## src/rtl/dtw_pkg.sv

```systemverilog
// Shared types and helpers for the DTW sample feeder and its buffers.
package dtw_pkg;

  typedef enum logic [1:0] {
    StIdle = 2'd0,
    StRun  = 2'd1,
    StDone = 2'd2,
    StErr  = 2'd3
  } feeder_state_e;

  // Value presented to the core once a sequence is exhausted.
  localparam int unsigned DTW_PAD = 0;

  // One extra bit so a pointer can hold SIZE itself (the "full"/"exhausted" mark).
  function automatic int unsigned ptr_width(input int unsigned size);
    return $clog2(size) + 1;
  endfunction

endpackage

```

## src/rtl/dtw_sample_buffer.sv

```systemverilog
// SIZE-deep sample store with a fill pointer and an indexed combinational read.
module dtw_sample_buffer
  import dtw_pkg::*;
#(
  parameter int unsigned DATA_WIDTH = 10,
  parameter int unsigned SIZE       = 20,
  parameter int unsigned PTR_WIDTH  = ptr_width(SIZE)
) (
  input  logic                  clk,
  input  logic                  rst_n,
  input  logic                  clr,
  input  logic                  wr_en,
  input  logic [DATA_WIDTH-1:0] wr_data,
  input  logic [PTR_WIDTH-1:0]  rd_idx,
  output logic [DATA_WIDTH-1:0] rd_data,
  output logic                  full
);

  localparam int unsigned IdxW = (SIZE > 1) ? $clog2(SIZE) : 1;

  logic [DATA_WIDTH-1:0] mem [SIZE];
  logic [PTR_WIDTH-1:0]  wr_ptr_q;
  logic                  wr_fire;

  assign full    = (wr_ptr_q == PTR_WIDTH'(SIZE));
  assign wr_fire = wr_en && !full;

  always_ff @(posedge clk or negedge rst_n) begin
    if (!rst_n) begin
      wr_ptr_q <= '0;
    end else if (clr) begin
      wr_ptr_q <= '0;
    end else if (wr_fire) begin
      wr_ptr_q <= wr_ptr_q + PTR_WIDTH'(1);
    end
  end

  // Contents are deliberately not reset; the fill pointer alone defines validity.
  always_ff @(posedge clk) begin
    if (wr_fire) begin
      mem[wr_ptr_q[IdxW-1:0]] <= wr_data;
    end
  end

  assign rd_data = (rd_idx < PTR_WIDTH'(SIZE)) ? mem[rd_idx[IdxW-1:0]]
                                                : DATA_WIDTH'(DTW_PAD);

endmodule

```

## src/rtl/dtw_sample_feeder.sv

```systemverilog
// Producer side of the DTW core sample handshake: buffers two sequences, feeds them on
// request, captures the score and flags underrun / timeout.
module dtw_sample_feeder
  import dtw_pkg::*;
#(
  parameter int unsigned DATA_WIDTH     = 10,
  parameter int unsigned SIZE           = 20,
  parameter int unsigned TIMEOUT_CYCLES = 4096
) (
  input  logic                  clk,
  input  logic                  rst_n,
  input  logic                  load_valid,
  input  logic                  load_sel,
  input  logic [DATA_WIDTH-1:0] load_data,
  output logic                  load_ready,
  input  logic                  clear,
  input  logic                  start,
  output logic                  ready,
  input  logic                  ready_refer,
  input  logic                  ready_camera,
  output logic [DATA_WIDTH-1:0] refer,
  output logic [DATA_WIDTH-1:0] camera,
  input  logic                  done,
  input  logic [DATA_WIDTH-1:0] score,
  output logic [DATA_WIDTH-1:0] result,
  output logic                  result_valid,
  output logic                  busy,
  output logic                  underrun,
  output logic                  err
);

  localparam int unsigned PtrW = ptr_width(SIZE);
  localparam int unsigned TmoW = $clog2(TIMEOUT_CYCLES);

  feeder_state_e         state_q, state_d;
  logic [PtrW-1:0]       ref_rd_q, ref_rd_d, cam_rd_q, cam_rd_d, cam_idx;
  logic [TmoW-1:0]       tmo_q, tmo_d;
  logic [DATA_WIDTH-1:0] refer_q, refer_d, camera_q, camera_d, result_q, result_d;
  logic                  underrun_q, underrun_d;
  logic [DATA_WIDTH-1:0] ref_rd_data, cam_rd_data;
  logic                  ref_full, cam_full;
  logic                  idle, buf_clr, ref_we, cam_we, start_ok;

  assign idle     = (state_q == StIdle);
  assign buf_clr  = idle && clear;
  assign ref_we   = idle && load_valid && !clear && !load_sel;
  assign cam_we   = idle && load_valid && !clear && load_sel;
  assign start_ok = idle && start && !clear && ref_full && cam_full;
  // In IDLE the camera port looks at sample 0 so start can preload it.
  assign cam_idx  = idle ? '0 : cam_rd_q + PtrW'(1);

  dtw_sample_buffer #(
    .DATA_WIDTH (DATA_WIDTH),
    .SIZE       (SIZE),
    .PTR_WIDTH  (PtrW)
  ) u_ref_buf (
    .clk     (clk),
    .rst_n   (rst_n),
    .clr     (buf_clr),
    .wr_en   (ref_we),
    .wr_data (load_data),
    .rd_idx  (ref_rd_q),
    .rd_data (ref_rd_data),
    .full    (ref_full)
  );

  dtw_sample_buffer #(
    .DATA_WIDTH (DATA_WIDTH),
    .SIZE       (SIZE),
    .PTR_WIDTH  (PtrW)
  ) u_cam_buf (
    .clk     (clk),
    .rst_n   (rst_n),
    .clr     (buf_clr),
    .wr_en   (cam_we),
    .wr_data (load_data),
    .rd_idx  (cam_idx),
    .rd_data (cam_rd_data),
    .full    (cam_full)
  );

  always_comb begin
    state_d    = state_q;
    ref_rd_d   = ref_rd_q;
    cam_rd_d   = cam_rd_q;
    tmo_d      = tmo_q;
    refer_d    = refer_q;
    camera_d   = camera_q;
    result_d   = result_q;
    underrun_d = underrun_q;

    unique case (state_q)
      StIdle: begin
        if (start_ok) begin
          ref_rd_d   = '0;
          cam_rd_d   = '0;
          tmo_d      = '0;
          underrun_d = 1'b0;
          camera_d   = cam_rd_data;
          state_d    = StRun;
        end
      end
      StRun: begin
        if (ready_refer) begin
          if (ref_rd_q < PtrW'(SIZE)) begin
            refer_d  = ref_rd_data;
            ref_rd_d = ref_rd_q + PtrW'(1);
          end else begin
            refer_d    = DATA_WIDTH'(DTW_PAD);
            underrun_d = 1'b1;
          end
        end
        // cam_rd_data already reads cam_rd+1 and pads past the end.
        if (ready_camera) begin
          if (cam_rd_q < PtrW'(SIZE)) begin
            cam_rd_d = cam_rd_q + PtrW'(1);
            camera_d = cam_rd_data;
          end else begin
            camera_d   = DATA_WIDTH'(DTW_PAD);
            underrun_d = 1'b1;
          end
        end
        if (done) begin
          result_d = score;
          state_d  = StDone;
        end else if (tmo_q == TmoW'(TIMEOUT_CYCLES - 1)) begin
          state_d = StErr;
        end else begin
          tmo_d = tmo_q + TmoW'(1);
        end
      end
      StDone: state_d = StIdle;
      StErr: begin
        if (start || clear) begin
          state_d = StIdle;
        end
      end
      default: state_d = StIdle;
    endcase
  end

  always_ff @(posedge clk or negedge rst_n) begin
    if (!rst_n) begin
      state_q    <= StIdle;
      ref_rd_q   <= '0;
      cam_rd_q   <= '0;
      tmo_q      <= '0;
      refer_q    <= '0;
      camera_q   <= '0;
      result_q   <= '0;
      underrun_q <= 1'b0;
    end else begin
      state_q    <= state_d;
      ref_rd_q   <= ref_rd_d;
      cam_rd_q   <= cam_rd_d;
      tmo_q      <= tmo_d;
      refer_q    <= refer_d;
      camera_q   <= camera_d;
      result_q   <= result_d;
      underrun_q <= underrun_d;
    end
  end

  // load_ready is qualified with rst_n so every output reads 0 while reset is held.
  assign load_ready   = idle && rst_n;
  assign ready        = (state_q == StRun);
  assign busy         = (state_q == StRun);
  assign result_valid = (state_q == StDone);
  assign err          = (state_q == StErr);
  assign refer        = refer_q;
  assign camera       = camera_q;
  assign result       = result_q;
  assign underrun     = underrun_q;

endmodule
```

## config.mk

```make
export PLATFORM = asap7
export DESIGN_NAME = dtw_sample_feeder
export DESIGN_NICKNAME = d
export VERILOG_FILES = /design/src/rtl/dtw_pkg.sv /design/src/rtl/dtw_sample_buffer.sv /design/src/rtl/dtw_sample_feeder.sv
export SDC_FILE = /design/constraint.sdc
export NUM_CORES = 1
export LEC_CHECK = 0
export BUFFER_PORTS_ARGS = -buffer_cell BUFx2_ASAP7_75t_R
export CAP_MARGIN = 20
export CORE_MARGIN = 2
export CORE_UTILIZATION = 35
export CORNER = WC
export CTS_CLUSTER_DIAMETER = 10
export CTS_CLUSTER_SIZE = 16
export DETAILED_ROUTE_END_ITERATION = 8
export PLACE_DENSITY_LB_ADDON = 0.12
export SLEW_MARGIN = 0
export SYNTH_ARGS = -nofsm -noshare
export SYNTH_HDL_FRONTEND = slang
export SYNTH_HIERARCHICAL = 1
export SYNTH_MINIMUM_KEEP_SIZE = 0
export SYNTH_SLANG_ARGS = --single-unit
```

## constraint.sdc

```tcl
# times in ps, capacitances in fF
create_clock -name clk -period 780 [get_ports clk]
set_input_delay 156 -clock clk [delete_from_list [all_inputs] [get_ports clk]]
set_output_delay 156 -clock clk [all_outputs]
set_load 2 [all_outputs]
```

## asap7_excerpts/config.mk

```make
# From asap7/config.mk (excerpt)
# A value set with ?= is a default, which the design's own settings replace.
export DONT_USE_CELLS          = *x1p*_ASAP7* *xp*_ASAP7*
export DONT_USE_CELLS          += SDF* ICG*
export IO_PLACER_H             ?= M4
export IO_PLACER_V             ?= M5
export PLACE_DENSITY ?= 0.60
export MIN_ROUTING_LAYER       ?= M2
export MIN_CLK_ROUTING_LAYER   ?= M4
export MAX_ROUTING_LAYER       ?= M7
```

## asap7_excerpts/tech.lef

```lef
# From asap7/lef/asap7_tech_1x_201209.lef (excerpt)
LAYER M1
  TYPE ROUTING ;
  DIRECTION VERTICAL ;
  PITCH 0.036 ;
  WIDTH 0.018 ;
END M1
LAYER M2
  TYPE ROUTING ;
  DIRECTION HORIZONTAL ;
  WIDTH 0.018 ;
  PITCH 0.045 0.036 ;
END M2
LAYER M3
  TYPE ROUTING ;
  DIRECTION VERTICAL ;
  PITCH 0.036 ;
  WIDTH 0.018 ;
END M3
LAYER M4
  TYPE ROUTING ;
  DIRECTION HORIZONTAL ;
  PITCH 0.048 ;
  WIDTH 0.024 ;
END M4
LAYER M5
  TYPE ROUTING ;
  DIRECTION VERTICAL ;
  PITCH 0.048 ;
  WIDTH 0.024 ;
END M5
LAYER M6
  TYPE ROUTING ;
  DIRECTION HORIZONTAL ;
  PITCH 0.064 ;
  WIDTH 0.032 ;
END M6
LAYER M7
  TYPE ROUTING ;
  DIRECTION VERTICAL ;
  PITCH 0.064 ;
  WIDTH 0.032 ;
  TYPE ROUTING ;
  DIRECTION VERTICAL ;
END M7
# From asap7/lef/asap7sc7p5t_28_R_1x_220121a.lef (excerpt)
SITE asap7sc7p5t
  CLASS CORE ;
  SIZE 0.054 BY 0.270 ;
END asap7sc7p5t
```

## asap7_excerpts/setRC.tcl

```tcl
# From asap7/setRC.tcl (excerpt)
# kohm/um and fF/um, for estimates until the routed wires are extracted.
set_layer_rc -layer M2 -resistance 4.62311E-02 -capacitance 1.84542E-01
set_layer_rc -layer M3 -resistance 3.63251E-02 -capacitance 1.53955E-01
set_layer_rc -layer M4 -resistance 2.03083E-02 -capacitance 1.89434E-01
set_layer_rc -layer M5 -resistance 1.93005E-02 -capacitance 1.71593E-01
set_layer_rc -layer M6 -resistance 1.18619E-02 -capacitance 1.76146E-01
set_layer_rc -layer M7 -resistance 1.25311E-02 -capacitance 1.47030E-01
set_wire_rc -signal -resistance 3.23151E-02 -capacitance 1.73323E-01
set_wire_rc -clock -resistance 5.13971E-02 -capacitance 1.44549E-01
```

## asap7_excerpts/cells.lib

```liberty
/* An excerpt, not the whole library; the values are those that the flow read. It holds, for a
   selection of cell families, the type with the most total area after synthesis of run 1. Some
   cells of the worst setup path after layout of run 1 are included. Delay tables are given for some
   arcs of that path. Units and nominal conditions, the same in each file, are given once. Other
   cells, attributes and tables are omitted. */
/* asap7/lib/NLDM/asap7sc7p5t_AO_RVT_SS_nldm_211120.lib.gz */
library (asap7sc7p5t_AO_RVT_SS_nldm_211120) {
  delay_model : table_lookup;
  capacitive_load_unit (1,ff);
  leakage_power_unit : "1pW";
  time_unit : "1ps";
  voltage_unit : "1V";
  nom_temperature : 100;
  nom_voltage : 0.63;
  operating_conditions (PVT_0P63V_100C) {
    process : 1;
    temperature : 100;
    voltage : 0.63;
  }
  cell (AO21x1_ASAP7_75t_R) {
    area : 0.08748;
    leakage_power () {
      value : 1595.57;
    }
    pin (Y) {
      direction : output;
      function : "(A1 * A2) + (B)";
    }
    pin (A1) {
      direction : input;
      capacitance : 0.514506;
    }
    pin (A2) {
      direction : input;
      capacitance : 0.528252;
    }
    pin (B) {
      direction : input;
      capacitance : 0.529141;
    }
  }
}
/* asap7/lib/NLDM/asap7sc7p5t_INVBUF_RVT_SS_nldm_220122.lib.gz */
library (asap7sc7p5t_INVBUF_RVT_SS_nldm_211120) {
  lu_table_template (delay_template_7x7_x1) {
    variable_1 : input_net_transition;
    variable_2 : total_output_net_capacitance;
  }
  cell (INVx1_ASAP7_75t_R) {
    area : 0.04374;
    pin (Y) {
      direction : output;
      function : "!A";
      timing () {
        related_pin : "A";
        timing_sense : negative_unate;
        timing_type : combinational;
        cell_fall (delay_template_7x7_x1) {
          index_1 ("5, 10, 20, 40, 80, 160, 320");
          index_2 ("0.72, 1.44, 2.88, 5.76, 11.52, 23.04, 46.08");
          values ( \
            "8.10077, 11.6397, 18.61, 32.5206, 60.4052, 116.053, 227.272", \
            "10.0385, 13.475, 20.5114, 34.4091, 62.2385, 117.783, 229.035", \
            "13.3213, 17.2632, 24.2587, 38.2193, 66.037, 121.527, 232.688", \
            "17.9629, 23.5335, 31.9242, 45.8725, 73.6283, 129.002, 240.03", \
            "24.2246, 32.2549, 44.0278, 61.344, 89.3587, 144.255, 254.776", \
            "32.7812, 43.8698, 60.0924, 84.6722, 119.795, 176.055, 286.655", \
            "43.8774, 59.4999, 82.2933, 116.631, 166.354, 236.966, 349.355" \
          );
        }
      }
    }
    pin (A) {
      direction : input;
      capacitance : 0.578766;
    }
  }
}
/* asap7/lib/NLDM/asap7sc7p5t_SEQ_RVT_SS_nldm_220123.lib */
library (asap7sc7p5t_SEQ_RVT_SS_nldm_220123) {
  cell (DFFHQNx1_ASAP7_75t_R) {
    area : 0.2916;
    leakage_power () {
      value : 3148.24;
    }
    pin (QN) {
      direction : output;
      function : "IQN";
    }
    pin (CLK) {
      direction : input;
      capacitance : 0.446638;
    }
    pin (D) {
      direction : input;
      capacitance : 0.524726;
    }
    ff (IQN,IQNN) {
      clocked_on : "CLK";
      next_state : "!D";
    }
  }
}
/* asap7/lib/NLDM/asap7sc7p5t_SIMPLE_RVT_SS_nldm_211120.lib.gz */
library (asap7sc7p5t_SIMPLE_RVT_SS_nldm_211120) {
  lu_table_template (delay_template_7x7_x1) {
    variable_1 : input_net_transition;
    variable_2 : total_output_net_capacitance;
  }
  cell (NAND2x1_ASAP7_75t_R) {
    area : 0.08748;
    leakage_power () {
      value : 1019.9;
    }
    pin (Y) {
      direction : output;
      function : "(!A) + (!B)";
      timing () {
        related_pin : "B";
        timing_sense : negative_unate;
        timing_type : combinational;
        cell_rise (delay_template_7x7_x1) {
          index_1 ("5, 10, 20, 40, 80, 160, 320");
          index_2 ("0.72, 1.44, 2.88, 5.76, 11.52, 23.04, 46.08");
          values ( \
            "12.3744, 17.2705, 26.6898, 45.2205, 82.0822, 155.694, 302.851", \
            "13.9611, 18.9133, 28.3629, 46.9443, 83.8282, 157.491, 304.64", \
            "17.548, 22.3197, 31.8669, 50.5575, 87.4359, 161.049, 308.168", \
            "23.1055, 29.3877, 39.2225, 57.8283, 94.6082, 168.332, 315.63", \
            "30.7731, 39.3122, 52.6255, 72.7843, 109.539, 182.741, 330.503", \
            "41.2719, 53.0757, 71.5333, 99.1841, 140.36, 213.306, 360.3", \
            "56.4957, 71.9807, 96.7436, 134.789, 192.036, 275.345, 422.132" \
          );
        }
      }
    }
    pin (A) {
      direction : input;
      capacitance : 0.924899;
    }
    pin (B) {
      direction : input;
      capacitance : 0.924444;
    }
  }
}
```

# After elaboration in Yosys (flattened, before gate mapping)
# Memories as Yosys holds them, arrays and structs flattened.
# Cells that the tools add are included.
# op_classes
n_lt_le_gt_ge	3
n_eq_ne	15
n_addsub	5
reduce_logical	29
muxes	37
# ops
cell	n
6-bit 2-to-1 mux	10
10-bit 2-to-1 mux	5
12-bit 2-to-1 mux	3
6-bit by 1-bit adder with 6-bit output (second input constant)	4
12-bit one-hot mux with 2 select lines	1
6-bit one-hot mux with 2 select lines	2
10-bit one-hot mux with 2 select lines	1
6-bit by 5-bit less-than comparator with 1-bit output (second input constant)	3
12-bit by 1-bit adder with 12-bit output (second input constant)	1
12-bit equality test (second input constant)	1
6-bit by 5-bit equality test with 1-bit output (second input constant)	2
1-bit logical AND	12
4-bit AND reduction	3
1-bit 2-to-1 mux	9
2-bit 2-to-1 mux	4
2-bit by 1-bit != test with 1-bit output (second input constant)	4
2-bit != test (second input constant)	4
2-bit one-hot mux with 4 select lines	1
2-bit AND reduction	3
3-bit AND reduction	2
2-bit nonzero test	3
2-bit equality test (second input constant)	2
1-bit zero test	4
3-bit by 2-bit != test with 1-bit output (second input constant)	1
other kinds (4)	4
# totals
mem_bits_rw	400
output_inout_bits	36
n_memories	2
reg_bits	69
in_bits	29
# mem_list
memory	depth	width	read_ports	rd_ports_with_merged_regs	wr	line	rtl
u_cam_buf.mem	20	10	1	0	1	dtw_sample_buffer.sv:21	logic [DATA_WIDTH-1:0] mem [SIZE];
u_ref_buf.mem	20	10	1	0	1	dtw_sample_buffer.sv:21	

# Logic depth before layout (Yosys ltp)
# Gate-level depths: netlist of run 1.
# logic_depth
word_depth	7
mapped_depth	12
mapped_depth_nobuf	9

# Modules after synthesis
# Netlist of run 1, hierarchy kept.
# modules_own_cells
mod	n_inst	cells_per_inst	area_per_inst_um2	seq_area_each_um2
dtw_sample_buffer	2	1141	143.015	60.594
dtw_sample_feeder	1	305	43.434	21.608

# Worst setup path before layout of run 1
# No wires, ideal clock.
# synth_path
path_type	reg2reg
from	register state_q[1]
to	register camera_q[8] (netlist: camera[8])
path_stages_with_launch	13
arrival_ps	607.3
n_path_buf	4
slack_ps	160.1
setup_ps	12.7
t_required_ps	767.3
path_cell_list	DFFASRHQNx1 > BUFx2 > NAND2x1 > AND2x2 > BUFx6f > BUFx12f > NAND2x1 > OA211x2 > OA211x2 > OR3x1 > OA211x2 > BUFx6f > AO22x1
# synth_between
elab_chain_cells	7
elab_cells_between_ends	18
# synth_lines
element	line	rtl
start, declared	dtw_sample_feeder.sv:35	feeder_state_e state_q, state_d;
start signal, assigned	dtw_sample_feeder.sv:144	state_q <= StIdle;
start signal, assigned	dtw_sample_feeder.sv:153	state_q <= state_d;
2-bit zero test *	dtw_sample_feeder.sv:44	assign idle = (state_q == StIdle);
6-bit 2-to-1 mux *	dtw_sample_feeder.sv:50	assign cam_idx = idle ? '0 : cam_rd_q + PtrW'(1);
via cam_idx[0]	dtw_sample_feeder.sv:36	logic [PtrW-1:0] ref_rd_q, ref_rd_d, cam_rd_q, cam_rd_d, cam_idx;
memory read 20 x 10 bit or 6-bit by 5-bit less-than comparator with 1-bit output (tied branches)	n/a	
10-bit 2-to-1 mux *	dtw_sample_buffer.sv:45	assign rd_data = (rd_idx < PTR_WIDTH'(SIZE)) ? mem[rd_idx[IdxW-1:0]]
via cam_rd_data[8]	dtw_sample_feeder.sv:40	logic [DATA_WIDTH-1:0] ref_rd_data, cam_rd_data;
10-bit 2-to-1 mux	dtw_sample_feeder.sv:115	if (cam_rd_q < PtrW'(SIZE)) begin
10-bit 2-to-1 mux	dtw_sample_feeder.sv:114	if (ready_camera) begin
10-bit one-hot mux with 2 select lines *	dtw_sample_feeder.sv:92	unique case (state_q)
end signal, assigned	dtw_sample_feeder.sv:158	camera_q <= camera_d;
end, declared	dtw_sample_feeder.sv:38	logic [DATA_WIDTH-1:0] refer_q, refer_d, camera_q, camera_d, result_q, result_d;
# The timed path passes the listed nets; every way through them passes the cells marked *. The select of a mux whose other input is x is not followed.
# A chain may end at the register's enable or synchronous reset.

# Final worst setup path of run 1
# layout_path
from	register state_q[0]
to	output port ready
# layout_between
elab_chain_cells	1
# layout_lines
element	line	rtl
2-bit by 1-bit equality test with 1-bit output	dtw_sample_feeder.sv:166	assign ready = (state_q == StRun);
end, declared	dtw_sample_feeder.sv:18	output logic ready,
# Every way passes these cells.

# Cells and area after synthesis of run 1, for the excerpt's cell types
# synth_cells_by_type
cell	n	area_um2
DFFHQNx1	400	116.640
NAND2x1	364	31.843
AO21x1	332	29.043
INVx1	215	9.404
types not in the excerpt (33)	1276	142.534
all cells	2587	329.464

# Worst setup path after layout of run 1, arc by arc
# Loads are pin plus wire capacitance. Wire resistance can move a delay away from a plain table lookup.
# layout_launch
path_type	reg2out
launch_clk_at_ps	133.6
# layout_path_arcs
cell	arc	edge_in_out	wire_delay_in_ps	input_slew_ps	fanout	load_cap_fF	cell_delay_ps	t_out_ps
DFFASRHQNx1	CLK to QN	rise to rise	0.0	20.8	2	1.59	90.8	224.4
BUFx2	A to Y	rise to rise	0.1	43.7	11	9.02	62.7	287.2
INVx1	A to Y	rise to fall	0.6	72.5	6	4.54	51.2	339.0
NAND2x1	B to Y	fall to rise	0.3	62.4	9	9.43	89.1	428.3
INVx1	A to Y	rise to fall	0.6	153.4	7	6.42	86.3	515.3
BUFx2	A to Y	fall to fall	1.0	99.7	1	2.17	57.2	573.4
# layout_capture
arrival_ps	573.6
t_required_ps	624.0
slack_ps	50.4

==> results.sh, run 1 <==
export IMPL_status="finished clean"
export IMPL_row_count=113
export IMPL_n_fill_cell=4504
export IMPL_cts_tree="built"
export IMPL_drive_above_1_share_pct=26.0
export IMPL_critPathKind="register to output pin"
export IMPL_clockBufferDepth=3
export IMPL_synth_area_leaders="DFFHQNx1 35%, NAND2x1 9.7%, AO21x1 8.8%"
export IMPL_wl_m3_um=3490
export IMPL_grt_pass1_vias=19200
export IMPL_period_needed_ps=730
export IMPL_gp_congestion=0.552
export IMPL_cts_root_buf="BUFx8"
export IMPL_cp_cell_sequence="BUFx2 -> INVx1 -> NAND2x1 -> INVx1 -> BUFx2"
export IMPL_crit_required_ps=624
export IMPL_path_max_fanout=11
export IMPL_syn_inst=2587
export IMPL_cp_start_kind="register"
export IMPL_synthTopCellsByCount="400 x DFFHQNx1, 364 x NAND2x1, 332 x AO21x1"
export IMPL_path_delay_family="buffers and inverters"
export IMPL_synth_area_um2=329
export IMPL_grt_max_degree=64
export IMPL_ys_dominant_reg_cell="DFFHQNx1"
export IMPL_cellPowerDensity_nw_per_um2=3320
export IMPL_ant_nets=0
export IMPL_async_reset_ff_share_pct=14.7
export IMPL_placed_area_um2=332
export IMPL_die_h_um=34.7
export IMPL_power_leakage_nw=4460
export IMPL_fp_dieArea_um2=1200
export IMPL_critical_path_slowest_cell="DFFASRHQNx1"
export IMPL_clk_latency_ps=136
export IMPL_final_nets=2619
export IMPL_hold_worst_slack_ps=52.5
export IMPL_grt_ovfl_total=0
export IMPL_die_x_um=34.7
export IMPL_grt_pass1_wl_um=11600
export IMPL_htreeDepth=2
export IMPL_core_area_um2=934
export IMPL_hold_class="input port to asynchronous set/reset pin"
export IMPL_ys_ff_latch=469
export IMPL_dr_pass1_iters=4
export IMPL_design_area_um2=345
export IMPL_drcViolationCount=0
export IMPL_postCtsSetupBuffers=0
export IMPL_cts_resized=0
export IMPL_yosys_warnings=34
export IMPL_slew_violations=0
export IMPL_hold_viol_final=0
export IMPL_drt_wl_total_um=7910
export IMPL_cap_violations=0
export IMPL_via_per_inst=7.54
export IMPL_synth_cell_types=37
export IMPL_track_usage_pct=7.65
export IMPL_fmax_ghz=1.37
export IMPL_cts_sinks=469
export IMPL_wl_m2_um=3780
export IMPL_critPathArrivalTime_ps=574
export IMPL_skew_ps=14.3
export IMPL_dr_wl_m4_um=510
export IMPL_portBuffers=64
export IMPL_seq_area_frac_synth_pct=43.3
export IMPL_n_antenna_cell=0
export IMPL_rsz0062_at_grt="false"
export IMPL_max_vdd_ir_drop_mv=1.34
export IMPL_start_util_pct=35.3
export IMPL_synth_top_area_share_pct=35.4
export IMPL_drtIter0Drc=423
export IMPL_vias=21800
export IMPL_final_setup_tns_ps=0
export IMPL_maxSlewHeadroom_pct=6.50
export IMPL_end_kind="output pin"
export IMPL_setup_viol=0
export IMPL_hpwl_um=5240
export IMPL_avgSynthCellArea_um2=0.127
export IMPL_finalCritPeriodShare_pct=93.5
export IMPL_pin_count=65
export IMPL_cpPeakStageDelay_ps=91
export IMPL_yosysMostFrequentCell="DFFHQNx1"
export IMPL_worstMarginPinSlew_ps=299
export IMPL_area_growth_pct=4.60
export IMPL_wl_per_cell_um=2.74
export IMPL_holdBufCountCts=0
export IMPL_path_clk_slew_ps=21
export IMPL_yosysTopAreaCell="DFFHQNx1"
export IMPL_path_buf_inv=4
export IMPL_cts_buffers=36
-- logic make-up (layout without fill, tap and decap cells) --
group | after synthesis | in the layout | share of synthesized area, %
DFF | 469 | 469 | 43.3
and+or+nand+nor | 863 | 863 | 23.3
xor gates and xnor gates | 7 | 7 | 0.341
other | 3 | 69 | 0.0398
AOI/OAI and AO/OA | 798 | 798 | 24.3
buffers and inverters | 447 | 400 | 8.69
-- cell type report --
cell class / count / area (µm²) / share of cell area, %
Multi-Input combinational cell: 1668 / 158 / 45.8
Sequential cell: 469 / 143 / 41.4
Clock buffer: 50 / 12.3 / 3.58
Timing Repair Buffer: 129 / 9.96 / 2.89
Inverter: 217 / 9.59 / 2.78
Tap cell: 283 / 8.25 / 2.39
Tie cell: 69 / 3.02 / 0.876
Clock inverter: 4 / 0.729 / 0.212
-- per-layer routing --
layer  vias up  global-route usage, %  share of wire, %
M1        8493                      -                 -
M2       12300                   20.6                48
M3         888                   14.2                44
M4          79                   1.44               6.4
M5           0                   1.10               1.7
M6           0                      0                 0
M7           -                      0                 0
-- power breakdown --
group	total, mW	switching, mW	internal (mW)
combinational	0.0894	0.0407	0.0460
clock	0.468	0.210	0.259
sequential	0.586	0.0128	0.572
total	1.14	0.263	0.876
-- cell usage in the layout, fill, tap and decap left out, types with 65 or more instances in the layout --
master,count
NAND2x1,364
AO21x1,332
DFFASRHQNx1,69
NOR2x1,230
TIEHIx1,69
INVx1,213
OA21x2,261
OA211x2,142
DFFHQNx1,400
AND3x1,65
BUFx2,118
-- state kept, by name (all words and copies together), names as in the netlist --
name,cells
camera,10
u_cam_buf/mem,200
ref_rd_q,6
state_q,2
tmo_q,12
cam_rd_q,6
u_ref_buf/mem,200
u_cam_buf/wr_ptr_q,6
refer,10
u_ref_buf/wr_ptr_q,6
result,10
underrun,1
-- worst reg2reg max path: cells and delay by family (launching register included) --
kind                   cells  stage delay (ps)
AOI/OAI and AO/OA          4              286
buffers and inverters      2              144
DFF                        1              126
and+or+nand+nor            2              102
-- final timing paths --
path / cells past startpoint / to / start / slack [ps]
worst max-delay path: 5 / ready / state_q[0] / 50
worst min-delay path: 1 / result[9] / rst_n / 53
worst max register to register: 8 / refer[4] / ref_rd_q[0] / 108
worst min register to register: 1 / tmo_q[11] / tmo_q[11] / 90
max in group asynchronous: 2 / u_ref_buf/wr_ptr_q[4] / rst_n / 518
min in group clk: 2 / result[9] / score[9] / 53
-- through the flow --
step                      util (%)  setup WS [ps]  instances  power [mW]
after detailed placement      35.5            116       2835       0.690
after floorplan                  -            160       2653       0.679
final                         36.9           50.4       2889        1.14
after CTS                     36.9           38.7       2889        1.15
after global placement        35.5            120       2835       0.690
after global routing          36.9           16.9       2889        1.17
Note: power is estimated with default switching activity, not from simulation.
==> run 2, diff against run 1 <==
--- a/config.mk
+++ b/config.mk
@@ -13,7 +13,9 @@
 export CTS_CLUSTER_DIAMETER = 10
 export CTS_CLUSTER_SIZE = 16
 export DETAILED_ROUTE_END_ITERATION = 8
+export MAX_ROUTING_LAYER = M5
 export PLACE_DENSITY_LB_ADDON = 0.12
+export RECOVER_POWER = 50
 export SLEW_MARGIN = 0
 export SYNTH_ARGS = -nofsm -noshare
 export SYNTH_HDL_FRONTEND = slang
==> results.sh, run 2 (synthesis results as in run 1) <==
export IMPL_grt_pass1_wl_um=11600
export IMPL_path_buf_inv=4
export IMPL_critPathArrivalTime_ps=565
export IMPL_grt_max_degree=64
export IMPL_maxSlewHeadroom_pct=6.08
export IMPL_hpwl_um=5260
export IMPL_critPathKind="register to output pin"
export IMPL_start_util_pct=35.3
export IMPL_status="finished clean"
export IMPL_postCtsSetupBuffers=0
export IMPL_cts_resized=0
export IMPL_drive_above_1_share_pct=26.0
export IMPL_cap_violations=0
export IMPL_htreeDepth=2
export IMPL_fin_total_pwr_mw=1.15
export IMPL_clk_latency_ps=135
export IMPL_path_delay_family="buffers and inverters"
export IMPL_drcViolationCount=0
export IMPL_fp_dieArea_um2=1200
export IMPL_clockBufferDepth=3
export IMPL_die_h_um=34.7
export IMPL_cellPowerDensity_nw_per_um2=3340
export IMPL_hold_class="input port to register"
export IMPL_finalCritPeriodShare_pct=92.4
export IMPL_cts_root_buf="BUFx8"
export IMPL_grt_ovfl_total=0
export IMPL_setup_viol=0
export IMPL_die_x_um=34.7
export IMPL_rsz0062_at_grt="false"
export IMPL_fmax_ghz=1.39
export IMPL_portBuffers=64
export IMPL_hold_viol_final=0
export IMPL_via_per_inst=7.49
export IMPL_final_nets=2619
export IMPL_end_kind="output pin"
export IMPL_layout_common_cells="400 x DFFHQNx1, 364 x NAND2x1, 332 x AO21x1"
export IMPL_path_clk_slew_ps=22
export IMPL_ant_nets=0
export IMPL_track_usage_pct=9.99
export IMPL_cp_cell_sequence="BUFx2 -> INVx1 -> NAND2x1 -> INVx1 -> BUFx2"
export IMPL_drtIter0Drc=431
export IMPL_max_vdd_ir_drop_mv=1.57
export IMPL_worstMarginPinSlew_ps=301
export IMPL_path_max_fanout=11
export IMPL_cts_buffers=36
export IMPL_holdBufCountCts=0
export IMPL_n_antenna_cell=0
export IMPL_gp_congestion=0.611
export IMPL_n_fill_cell=4488
export IMPL_final_setup_tns_ps=0
export IMPL_wl_per_cell_um=2.76
export IMPL_cp_start_kind="register"
export IMPL_dr_pass1_iters=4
export IMPL_pin_count=65
export IMPL_grt_pass1_vias=19300
export IMPL_fin_util_pct=36.9
export IMPL_cts_sinks=469
export IMPL_critical_path_slowest_cell="DFFASRHQNx1"
export IMPL_hold_worst_slack_ps=52.4
export IMPL_crit_required_ps=624
export IMPL_cts_tree="built"
export IMPL_row_count=113
export IMPL_slew_violations=0
export IMPL_power_leakage_nw=4470
export IMPL_period_needed_ps=721
export IMPL_drt_wl_total_um=7960
export IMPL_skew_ps=14.0
export IMPL_area_growth_pct=4.62
export IMPL_layout_commonest_cell="DFFHQNx1"
export IMPL_cpPeakStageDelay_ps=91
export IMPL_vias=21600
export IMPL_core_area_um2=934
[run 2: area by class of cell]
class	instances	area, µm²	area share (%)
clock buffers	52	12.8	3.71
multi-input cells	1668	158	45.7
repair buffers	129	9.90	2.87
flip-flops and latches	469	143	41.4
tie cells	69	3.02	0.876
clock inverters	3	0.671	0.195
well taps	283	8.25	2.39
inverters	217	9.59	2.78
[run 2: worst paths after layout]
check	slack [ps]	from	to	depth (start not counted)
worst min-delay path	52	score[4]	result[4]	2
min in group asynchronous	74	rst_n	result[4]	1
max in group asynchronous	460	rst_n	u_cam_buf/wr_ptr_q[3]	2
worst max-delay path	59	state_q[0]	busy	5
worst min register to register	89	tmo_q[11]	tmo_q[11]	1
worst max register to register	85	ref_rd_q[0]	refer[4]	8
[run 2: where the power goes]
| group | internal [mW] | switching (mW) |
|---|---|---|
| combinational | 0.0460 | 0.0411 |
| clock | 0.268 | 0.209 |
| sequential | 0.572 | 0.0128 |
[run 2: worst reg2reg max path, delay by kind of cell (launching register included)]
family / cells / stage delay (ps)
compound gates: 4 / 307
buf+inv: 2 / 142
flops: 1 / 125
simple gates: 2 / 105
[run 2: layer usage]
layer,wire [µm],part of all wire (%),global-route usage (%),vias to the layer above
M7,0,0,-,-
M6,0,0,-,0
M5,101,1.3,0.939,0
M4,534,6.7,1.79,80
M3,3510,44,14.3,843
M2,3810,48,20.5,12200
M1,-,-,-,8494
[run 2: per-stage QoR]
| step | setup slack [ps] | instances | instance area [µm²] |
|---|---|---|---|
| after floorplan | 160 | 2653 | 332 |
| after global placement | 122 | 2835 | 331 |
| after detailed placement | 120 | 2835 | 331 |
| after CTS | 41.7 | 2890 | 345 |
| after global routing | 18.4 | 2890 | 345 |
| final | 59.3 | 2890 | 345 |
==> run 3, diff against run 2 <==
--- a/config.mk
+++ b/config.mk
@@ -5,8 +5,8 @@
 export SDC_FILE = /design/constraint.sdc
 export NUM_CORES = 1
 export LEC_CHECK = 0
-export BUFFER_PORTS_ARGS = -buffer_cell BUFx2_ASAP7_75t_R
-export CAP_MARGIN = 20
+export BUFFER_PORTS_ARGS = -buffer_cell BUFx4_ASAP7_75t_R
+export CAP_MARGIN = 10
 export CORE_MARGIN = 2
 export CORE_UTILIZATION = 35
 export CORNER = WC
==> results.sh, run 3 (synthesis results as in run 1) <==
export IMPL_finalCritPeriodShare_pct=92.3
export IMPL_rsz0062_at_grt="false"
export IMPL_status="finished with violations"
export IMPL_die_h_um=34.7
export IMPL_p_sw_share_pct=22.7
export IMPL_slew_violations=51
export IMPL_hold_class="input port to register"
export IMPL_fmax_ghz=1.39
export IMPL_cp_start_kind="register"
export IMPL_start_util_pct=35.3
export IMPL_grt_ovfl_total=0
export IMPL_r2r_start="u_ref_buf/wr_ptr_q[4]"
export IMPL_htreeDepth=2
export IMPL_vias=21600
export IMPL_area_growth_pct=5.44
export IMPL_cts_tree="built"
export IMPL_reg2reg_to="cam_rd_q[3]"
export IMPL_drtIter0Drc=552
export IMPL_setup_viol=0
export IMPL_pin_count=65
export IMPL_power_frac_seq_pct=49.4
export IMPL_gp_congestion=0.615
export IMPL_holdBufCountCts=0
export IMPL_crit_required_ps=624
export IMPL_drcViolationCount=0
export IMPL_cts_buffers=38
export IMPL_cts_root_buf="BUFx8"
export IMPL_drt_wl_total_um=7920
export IMPL_final_nets=2611
export IMPL_ant_nets=0
export IMPL_track_usage_pct=9.98
export IMPL_end_kind="output pin"
export IMPL_critPathArrivalTime_ps=564
export IMPL_wl_m2_um=3800
export IMPL_worstMarginPinSlew_ps=365
export IMPL_power_frac_comb_pct=7.6
export IMPL_min_from="score[3]"
export IMPL_n_antenna_cell=0
export IMPL_period_needed_ps=720
export IMPL_hold_viol_final=0
export IMPL_row_count=113
export IMPL_cts_sinks=469
export IMPL_intPower_mw=0.914
export IMPL_grt_max_degree=91
export IMPL_final_setup_tns_ps=0
export IMPL_hpwl_um=5110
export IMPL_wl_per_cell_um=2.74
export IMPL_portBuffers=64
export IMPL_clk_latency_ps=133
export IMPL_violations="slew limit"
export IMPL_path_clk_slew_ps=20
export IMPL_switchingPower_mw=0.269
export IMPL_grt_pass1_wl_um=11600
export IMPL_pre_cts_ws_ps=119
export IMPL_skew_ps=14.2
export IMPL_wl_m3_um=3530
export IMPL_hold_depth=2
export IMPL_cap_violations=0
export IMPL_routed_top_layer="M5"
export IMPL_fin_ws_ps=60.0
export IMPL_via_per_inst=7.47
export IMPL_grt_pass1_vias=19300
export IMPL_power_leakage_nw=4560
export IMPL_layout_common_cells="400 x DFFHQNx1, 364 x NAND2x1, 332 x AO21x1"
export IMPL_core_area_um2=934
export IMPL_die_x_um=34.7
export IMPL_maxSlewHeadroom_pct=-14.1
export IMPL_fp_dieArea_um2=1200
export IMPL_min_to="result[3]"
export IMPL_max_vdd_ir_drop_mv=1.60
export IMPL_dr_wl_m4_um=495
export IMPL_r2r_slack_ps=99
export IMPL_critPathKind="register to output pin"
export IMPL_dr_pass1_iters=4
export IMPL_cellPowerDensity_nw_per_um2=3420
export IMPL_path_max_fanout=9
export IMPL_clkPwrFrac_pct=43.1
export IMPL_layout_commonest_cell="DFFHQNx1"
export IMPL_clockBufferDepth=3
export IMPL_drive_above_1_share_pct=26.0
export IMPL_r2r_cells=7
==> run 3: how the worst max path moves through the flow <==
stage	startpoint	endpoint	slack, ps
finish	state_q[0]	busy	60
global route	state_q[0]	busy	20
CTS	state_q[0]	busy	11
detailed placement	clear	u_cam_buf/mem[7][9]	119
global placement	load_valid	u_ref_buf/mem[7][6]	122
floorplan	state_q[1]	camera[8]	160
==> run 3: metal layers <==
metal / GRT usage [%] / vias up
M1: - / 8485
M2: 20.5 / 12200
M3: 14.3 / 786
M4: 1.74 / 86
M5: 0.884 / 0
M6: - / 0
M7: - / -
==> run 3: per-stage QoR <==
stage	hold WS (ps)	cell area, µm²	utilization [%]	std cells	power (mW)
global route	53.6	347	37.2	2889	1.22
finish	65.6	347	37.2	2889	1.19
detailed placement	89.8	332	35.6	2825	0.691
CTS	53.8	348	37.2	2889	1.20
global placement	89.0	332	35.6	2825	0.691
floorplan	84.5	332	-	2653	0.679
==> run 3: what timing repair did <==
item                       4_1_cts  5_1_grt
setup buffers                    0        0
resized for setup                0        1
setup endpoints to repair        0        2
==> run 3: layout make-up <==
| cell class | instances | area (µm²) |
|---|---|---|
| Inverter | 217 | 9.61 |
| Tap cell | 283 | 8.25 |
| Fill cell | 4585 | 587 |
| Clock buffer | 58 | 14.1 |
| Multi-Input combinational cell | 1668 | 158 |
| Tie cell | 69 | 3.02 |
| Sequential cell | 469 | 143 |
| Timing Repair Buffer | 119 | 10.8 |
| Clock inverter | 6 | 1.09 |
==> run 3: critical path, cell delays in order, from the launching register on <==
cell         delay, ps
DFFASRHQNx1        112
BUFx2               64
INVx1               45
NAND2x1             85
INVx2               59
BUFx4               61
==> run 3: power groups by stage <==
stage	Clock, mW	Sequential, mW	Combinational [mW]
after floorplan	0	0.600	0.0790
after global placement	0	0.601	0.0898
after detailed placement	0	0.601	0.0901
after CTS	0.520	0.586	0.0906
after global routing	0.538	0.586	0.0952
final	0.511	0.586	0.0900
